### src/rtl/sha256_stream_arbiter.sv
// ---------------------------------------------------------------------------
// sha256_stream_arbiter
//
// Shares one byte-stream SHA-256 front-end between NREQ requesters. A grant
// lasts a whole message: the winner owns the core from its first input byte
// until the last of the 32 digest bytes has been handed back to it.
//
// Build option:
//   SHA_ARB_FIXED_PRIO_EN  defined   -> lowest-index valid requester wins
//                          undefined -> round-robin starting at rr_ptr
//
// Ports:
//   clk, rst              clock (rising edge), synchronous active-high reset
//   req_valid/data/last   per-requester byte stream, requester i on data[8i+:8]
//   req_ready             per-requester accept, only the owner in FEED
//   rsp_data/valid/last   digest byte, one-hot owner flag, 32nd-byte marker
//   core_din/valid/last   byte stream towards the front-end
//   core_ready            front-end input ready
//   core_dout/dvalid      digest bytes from the front-end
//   grant_vld, grant_id   current ownership (grant_id holds after release)
//   err_spur              pulse: digest byte arrived while not draining
// ---------------------------------------------------------------------------
module sha256_stream_arbiter #(
  parameter  int NREQ = 2,
  localparam int IDW  = $clog2(NREQ)
) (
  input  logic              clk,
  input  logic              rst,
  input  logic [NREQ-1:0]   req_valid,
  input  logic [8*NREQ-1:0] req_data,
  input  logic [NREQ-1:0]   req_last,
  output logic [NREQ-1:0]   req_ready,
  output logic [7:0]        rsp_data,
  output logic [NREQ-1:0]   rsp_valid,
  output logic              rsp_last,
  output logic [7:0]        core_din,
  output logic              core_valid,
  output logic              core_last,
  input  logic              core_ready,
  input  logic [7:0]        core_dout,
  input  logic              core_dvalid,
  output logic              grant_vld,
  output logic [IDW-1:0]    grant_id,
  output logic              err_spur
);

  typedef enum logic [1:0] {IDLE, FEED, DRAIN} state_t;

  state_t          state, state_nxt;
  logic [IDW-1:0]  win_id;
  logic [4:0]      byte_cnt;
  logic            own_valid;
  logic [7:0]      own_data;
  logic            own_last;
  logic            accept;
  logic            digest_done;

  logic [7:0]      rsp_data_p1;
  logic [NREQ-1:0] rsp_vld_p1;
  logic            rsp_last_p1;
  logic            err_spur_p1;

`ifndef SHA_ARB_FIXED_PRIO_EN
  logic [IDW-1:0]  rr_ptr;
  logic [IDW-1:0]  scan;
  logic            found;
`endif

  // Owner's stream selected by the registered grant.
  always_comb begin
    own_valid = 1'b0;
    own_data  = '0;
    own_last  = 1'b0;
    for (int i = 0; i < NREQ; i++) begin
      if (grant_id == IDW'(i)) begin
        own_valid = req_valid[i];
        own_data  = req_data[8*i +: 8];
        own_last  = req_last[i];
      end
    end
  end

  assign accept      = (state == FEED) && own_valid && core_ready;
  assign digest_done = (state == DRAIN) && core_dvalid && (byte_cnt == 5'd31);

  // Winner selection for the IDLE scan.
  always_comb begin
    win_id = '0;
`ifdef SHA_ARB_FIXED_PRIO_EN
    for (int i = NREQ - 1; i >= 0; i--) begin
      if (req_valid[i]) win_id = IDW'(i);
    end
`else
    scan  = rr_ptr;
    found = 1'b0;
    for (int i = 0; i < NREQ; i++) begin
      if (!found && req_valid[scan]) begin
        win_id = scan;
        found  = 1'b1;
      end
      scan = (scan == IDW'(NREQ - 1)) ? '0 : scan + 1'b1;
    end
`endif
  end

  // FSM: state register
  always_ff @(posedge clk) begin
    if (rst) state <= IDLE;
    else     state <= state_nxt;
  end

  // FSM: next state
  always_comb begin
    state_nxt = state;
    case (state)
      IDLE:    if (|req_valid)          state_nxt = FEED;
      FEED:    if (accept && own_last)  state_nxt = DRAIN;
      DRAIN:   if (digest_done)         state_nxt = IDLE;
      default:                          state_nxt = IDLE;
    endcase
  end

  // FSM: outputs (combinational pass-through for the owner only)
  always_comb begin
    core_valid = 1'b0;
    core_din   = '0;
    core_last  = 1'b0;
    req_ready  = '0;
    if (state == FEED) begin
      core_valid          = own_valid;
      core_din            = own_data;
      core_last           = own_last;
      req_ready[grant_id] = core_ready;
    end
  end

  assign grant_vld = (state != IDLE);

  // Grant bookkeeping
  always_ff @(posedge clk) begin
    if (rst) begin
      grant_id <= '0;
      byte_cnt <= '0;
`ifndef SHA_ARB_FIXED_PRIO_EN
      rr_ptr   <= '0;
`endif
    end else begin
      if (state == IDLE && |req_valid) grant_id <= win_id;
      if (accept && own_last)          byte_cnt <= '0;
      else if (state == DRAIN && core_dvalid) byte_cnt <= byte_cnt + 5'd1;
`ifndef SHA_ARB_FIXED_PRIO_EN
      if (digest_done) rr_ptr <= (grant_id == IDW'(NREQ - 1)) ? '0 : grant_id + 1'b1;
`endif
    end
  end

  // Stage p1: digest byte registered towards the owner, spurious-byte flag
  always_ff @(posedge clk) begin
    if (rst) begin
      rsp_data_p1 <= '0;
      rsp_vld_p1  <= '0;
      rsp_last_p1 <= 1'b0;
      err_spur_p1 <= 1'b0;
    end else begin
      rsp_vld_p1  <= '0;
      rsp_last_p1 <= 1'b0;
      err_spur_p1 <= core_dvalid && (state != DRAIN);
      if (state == DRAIN && core_dvalid) begin
        rsp_data_p1 <= core_dout;
        rsp_vld_p1  <= NREQ'(1) << grant_id;
        rsp_last_p1 <= (byte_cnt == 5'd31);
      end
    end
  end

  assign rsp_data  = rsp_data_p1;
  assign rsp_valid = rsp_vld_p1;
  assign rsp_last  = rsp_last_p1;
  assign err_spur  = err_spur_p1;

endmodule

### config.mk
export PLATFORM = ihp-sg13g2
export DESIGN_NAME = sha256_stream_arbiter
export DESIGN_NICKNAME = d
export VERILOG_FILES = /design/src/rtl/sha256_stream_arbiter.sv
export SDC_FILE = /design/constraint.sdc
export NUM_CORES = 1
export LEC_CHECK = 0
export BUFFER_PORTS_ARGS = -buffer_cell sg13g2_buf_4
export CAP_MARGIN = 20
export CORE_UTILIZATION = 47
export CTS_CLUSTER_SIZE = 7
export DETAILED_ROUTE_END_ITERATION = 6
export PLACE_DENSITY_LB_ADDON = 0.12
export SLEW_MARGIN = 10
export SYNTH_ARGS = -nofsm -noshare
export SYNTH_HDL_FRONTEND = slang
export SYNTH_SLANG_ARGS = --single-unit
### constraint.sdc
create_clock -name clk -period 1 [get_ports clk]
set_input_delay 0.25 -clock clk [delete_from_list [all_inputs] [get_ports clk]]
set_output_delay 0.25 -clock clk [all_outputs]
set_load 0.02 [all_outputs]
==> results of run 1 <==
[final timing paths]
| path | to |
|---|---|
| max | core_din[7] |
| min | rsp_data[4] |
| max reg2reg | rr_ptr |
| min reg2reg | rsp_data[2] |
[what timing repair did]
action / in CTS / in global routing
setup buffers: 7 / 5
gates resized for setup: 29 / 22
cloned: 0 / 0
pin swaps: 2 / 6
setup endpoints to repair: 12 / 28
[logic make-up after synthesis]
kind of cell / share of synthesized area, %
flops: 52.2
other cells: 0.368
simple gates: 27.2
compound gates: 8.93
mux: 2.76
xor+xnor: 3.68
buf+inv: 4.88
[sequential cells by signal (all words and copies together) (netlist names)]
name	count
byte_cnt	5
err_spur	1
grant_id	1
rr_ptr	1
rsp_data	8
rsp_last	1
rsp_valid	2
state	2
[per-stage QoR]
step / setup slack [ns] / instance area, um2 / TNS [ns] / total power [W] / utilization, %
2_1_floorplan: 0.0262 / 2120 / 0 / 0.00126 / -
3_3_place_gp: 0.0238 / 2980 / 0 / 0.00141 / 76.6
3_5_place_dp: -0.0132 / 2980 / -0.0149 / 0.00142 / 76.6
4_1_cts: -0.102 / 3270 / -0.876 / 0.00175 / 84.2
5_1_grt: -0.183 / 3480 / -2.85 / 0.00187 / 89.4
6_report: -0.123 / 3480 / -1.22 / 0.00182 / 89.4
[cell usage in the layout, fill, tap and decap left out, types with 2 or more instances in the layout]
| cell type | netlist | routed |
|---|---|---|
| a21oi_1 | 18 | 10 |
| a21oi_2 | 0 | 8 |
| and2_1 | 3 | 2 |
| buf_1 | 6 | 10 |
| buf_2 | 0 | 8 |
| buf_4 | 1 | 51 |
| buf_8 | 0 | 15 |
| dfrbpq_1 | 21 | 18 |
| dfrbpq_2 | 0 | 3 |
| inv_1 | 7 | 9 |
| mux2_1 | 3 | 3 |
| nand2_1 | 35 | 29 |
| nand2_2 | 0 | 6 |
| nand3_1 | 2 | 2 |
| nand4_1 | 2 | 2 |
| nor2_1 | 8 | 7 |
| nor2_2 | 1 | 2 |
| nor3_1 | 9 | 5 |
| nor3_2 | 0 | 4 |
| tiehi | 1 | 21 |
| xnor2_1 | 4 | 4 |
[per-layer routing]
| layer | up-vias | global-route usage (%) | routed length [um] |
|---|---|---|---|
| Metal1 | 616 | - | - |
| Metal2 | 642 | 23.7 | 3950 |
| Metal3 | 75 | 9.61 | 2240 |
| Metal4 | 0 | 0.601 | 551 |
| Metal5 | - | 0 | 0 |
[worst max-delay path, stage by stage (launching register included)]
cell and delay, ns:
dfrbpq_2 0.21, nand2b_1 0.10, buf_4 0.10, buf_8 0.09, a21oi_2 0.09, buf_8 0.10
[synthesized netlist by cell type, drive strengths merged]
master / instances
tiehi: 1
nand4: 2
xor2: 1
buf: 7
nor2: 9
mux2: 3
a21o: 1
inv: 7
nor3: 9
xnor2: 4
or4: 1
nand2: 35
nand3: 2
dfrbpq: 21
and2: 3
nand3b: 1
nand2b: 2
nor2b: 2
a21oi: 18
[where the power goes]
part / switching, W / internal (W)
Sequential: 0.00000634 / 0.00114
Clock: 0.000198 / 0.000109
Combinational: 0.000159 / 0.000205
[area by class of cell]
cell class | count | area share [%]
flip-flops and latches | 21 | 29.7
inverters | 7 | 1.25
multi-input cells | 93 | 27.2
repair buffers | 80 | 35.6
clock buffers | 5 | 1.30
tie cells | 21 | 4.38
clock inverters | 3 | 0.469
==> results_dict.tcl, run 1 <==
set metrics [dict create \
    antenna_found_initial 0 \
    via_per_inst 5.80 \
    instances_no_fill 230 \
    slew_headroom_pct 92.5 \
    outcome "finished, violations left" \
    hpwl_um 4130 \
    syn_area_um2 1970 \
    dp_cells 210 \
    cp.required_ns 0.75 \
    drv_slew 0 \
    r2r_start "state[0]" \
    avgSynthCellArea_um2 15.3 \
    area_delta_synth_final_pct 76.5 \
    path_class "reg2out" \
    drive_gt1_share_pct 44.3 \
    critPathLaunch "state[1]" \
    ys_seq_elements 21 \
    whs_path_depth 3 \
    routed_wl_um 6740 \
    critPathLaunchType "register" \
    grt_setup_unrepaired "yes" \
    antenna_cells 0 \
    worstHoldStart "core_dout[4]" \
    gr-total-overflow 0 \
    finalHoldViolations 0 \
    grt_pass1_wl_um 8290 \
    drv_fanout 0 \
    cts_tree "built" \
    fp.dieW_um 99.8 \
    num_vias 1333 \
    ctsRootBufferMaster "buf_2" \
    fmax_mhz 891 \
    routedWlPerCell_um 29.3 \
    synth_warnings 1 \
    drv_cap 0 \
    grt_max_degree 9 \
    clk_pin_slew_ns 0.08 \
    initial_core_util_pct 50.7 \
    ctsHoldBuffers 0 \
    nWellTaps 0 \
    gp_routability_congestion 0.439 \
    post-route-period-util_pct 112 \
    die_h_um 99.8 \
    yosysTopAreaCellShare_pct 52.2 \
    whs_ns 0.220 \
    fp.dieArea_um2 9950 \
    coreArea_um2 3890 \
    drc 0 \
    gr-usage-all-layers_pct 8.00 \
    hold_path.class "in2reg" \
    htreeDepth 2 \
    port_buffers 57 \
    clock_sinks 21 \
    setup_violations 17 \
    ir_worst_vdd_uv 5610 \
    fill_cells 109 \
    setup_ws_ns -0.123 \
    synth_area_leaders "dfrbpq_1 52%, nand2_1 13%, a21oi_1 8.3%" \
    pwr_density_cell_nw_per_um2 523 \
    clockBufferDepth 2 \
    regArea_um2 1030 \
    yosys.area.top_type "dfrbpq_1" \
    yosysSeqAreaShare_pct 52.2 \
    crit_fanout 6 \
    fin_worst_skew_ns 0.0178 \
    violations "negative setup slack" \
    fin_nets 261 \
    ant_nets 0 \
    dr.pass1.iters 4 \
    clock_latency_ns 0.20 \
    first_global_vias 1193 \
    drtIter0Drc 152 \
    rows 16 \
    ys_types 21 \
    period_minus_slack_ns 1.12 \
    reg2regPathDepth 5 \
    rrSetupSlack_ns -0.02 \
    numCtsBuffers 5 \
    worst_slew_pin_slew_ns 0.188 \
    io_pins 58 \
    synthCells 129 \
    multi_input_area_um2 947 \
    timing.critical_path.to_type "output port" \
    p_leak_nw 67.0 \
    cp.arrival_ns 0.87 \
]
(Power assumes the default switching activity.)
==> run 2, diff against run 1 <==
SKIP_CTS_REPAIR_TIMING = 1   (was unset)
==> run 2 against run 1 <==
Compared with the run above: the flow still finishes with violations (negative setup slack); die area did not move; maximum frequency rose by 1.1%; flip-flop and latch count did not move; largest cell class is now sequential cells; routed wire length fell by 23%; sequential power barely moved; first-iteration DRC count fell by 56%; critical path type unchanged; largest power group unchanged; global-route usage fell by 1.2 points; clock-buffer cell count did not move; worst setup slack improved by 0.012 ns; non-clock buffer count fell by 6; combinational power fell by 20%.
==> results_dict.tcl, run 2 (same netlist as run 1, synthesis figures left out) <==
set metrics [dict create \
    clock_latency_ns 0.18 \
    outcome "finished, violations left" \
    worst_slew_pin_slew_ns 0.163 \
    intPower_w 0.00141 \
    p_seq_share_pct 66.9 \
    rrSetupSlack_ns 0.07 \
    routed_wl_um 5170 \
    fin_nets 255 \
    violations "negative setup slack" \
    fp.dieArea_um2 9950 \
    ant_nets 0 \
    final_common_cell "buf_4" \
    p_switching_w 0.000309 \
    crit_end "core_din[3]" \
    dr.pass1.iters 4 \
    port_buffers 57 \
    rows 16 \
    via_per_inst 5.33 \
    io_pins 58 \
    reg2regPathDepth 5 \
    ir_worst_vdd_uv 4430 \
    crit_chain "buf_2, buf_8, nand2_1, a21oi_2, buf_4" \
    finalHoldViolations 0 \
    largest_reg_flops 8 \
    setup_violations 12 \
    fp.dieW_um 99.8 \
    die_h_um 99.8 \
    combinationalPowerShare_pct 16.8 \
    grt_setup_unrepaired "yes" \
    timing.critical_path.to_type "output port" \
    r2r-end "state[0]" \
    drv_cap 0 \
    instances_no_fill 224 \
    swShare_pct 18.0 \
    r2r_start "grant_id" \
    routedWlPerCell_um 23.1 \
    cp.required_ns 0.75 \
    antenna_cells 0 \
    drtIter0Drc 67 \
    gr-usage-all-layers_pct 6.83 \
    regArea_um2 1030 \
    period_minus_slack_ns 1.11 \
    fmax_mhz 900 \
    cts_tree "built" \
    p_leak_nw 71.8 \
    critPathLaunch "grant_id" \
    clock_sinks 21 \
    initial_core_util_pct 50.7 \
    grt_max_degree 9 \
    hold_path.class "in2reg" \
    first_global_vias 1119 \
    area_delta_synth_final_pct 62.6 \
    crit_fanout 5 \
    drv_fanout 0 \
    dp_cells 210 \
    ctsRootBufferMaster "buf_2" \
    coreArea_um2 3890 \
    clockBufferDepth 2 \
    pwr-share-clk_pct 16.3 \
    setup-tns-final_ns -1.08 \
    nWellTaps 0 \
    multi_input_area_um2 885 \
    setup_ws_ns -0.111 \
    gp_routability_congestion 0.439 \
    gr-total-overflow 0 \
    grt_pass1_wl_um 7260 \
    clk_pin_slew_ns 0.06 \
    fin_worst_skew_ns 0.00729 \
    final_cell_mix "55 x buf_4, 34 x nand2_1, 21 x tiehi" \
    fill_cells 151 \
    cp.arrival_ns 0.86 \
    hpwl_um 4130 \
    drv_slew 0 \
    path_class "reg2out" \
    pwr_density_cell_nw_per_um2 537 \
    antenna_found_initial 0 \
    cp_slowest_stage_delay_ns 0.23 \
    slowest_stage "dfrbpq_2" \
    drc 0 \
    slew_headroom_pct 93.5 \
    num_vias 1195 \
    critPathLaunchType "register" \
    numCtsBuffers 5 \
    drive_gt1_share_pct 38.4 \
    post-route-period-util_pct 111 \
    htreeDepth 2 \
]
## run 2: power by group through the flow
stage	Combinational [W]	Clock [W]	Sequential, W
floorplan	0.0000914	0	0.00117
global placement	0.000240	0	0.00117
detailed placement	0.000246	0	0.00117
CTS	0.000247	0.000291	0.00115
global route	0.000307	0.000331	0.00115
finish	0.000289	0.000281	0.00115
## run 2: worst max-delay path, delay by kind of cell, from the launching register on
kind                   cells  cell delay, ns
DFF                        1            0.23
buffers and inverters      3            0.31
and+or+nand+nor            1            0.07
AOI/OAI and AO/OA          1            0.09
## run 2: area by class of cell
class	instances	share of cell area, %
clock inverter	3	0.510
clock buffer	5	1.42
inverter	7	1.25
tie	21	4.76
multi-input combinational	93	27.6
sequential	21	32.3
timing repair buffer	74	32.2
## run 2: metrics by stage
step | hold WS, ns | setup WS (ns) | util [%] | area, um2 | power, W
global route | 0.213 | -0.182 | 82.4 | 3200 | 0.00179
detailed placement | 0.296 | -0.0132 | 76.6 | 2980 | 0.00142
finish | 0.235 | -0.111 | 82.4 | 3200 | 0.00172
CTS | 0.229 | -0.229 | 78.2 | 3040 | 0.00168
global placement | 0.290 | 0.0238 | 76.6 | 2980 | 0.00141
floorplan | 0.286 | 0.0262 | - | 2120 | 0.00126
## run 2: worst min path at each step
| stage | startpoint | endpoint | slack, ns | cells after the start |
|---|---|---|---|---|
| finish | core_dout[0] | rsp_data[0] | 0.24 | 3 |
| global route | core_dout[5] | rsp_data[5] | 0.21 | 3 |
| CTS | core_dout[0] | rsp_data[0] | 0.23 | 3 |
| detailed placement | rsp_data[2] | rsp_data[2] | 0.30 | 2 |
| global placement | rsp_data[0] | rsp_data[0] | 0.29 | 2 |
| floorplan | state[1] | state[0] | 0.29 | 1 |
## run 2: routing by layer
layer | vias to the layer above | routed length, um | track usage (%) | share of wire, %
Metal1 | 600 | - | - | -
Metal2 | 562 | 3090 | 19.8 | 60
Metal3 | 33 | 1850 | 8.93 | 36
Metal4 | 0 | 231 | 0 | 4.5
Metal5 | - | 0 | 0 | 0
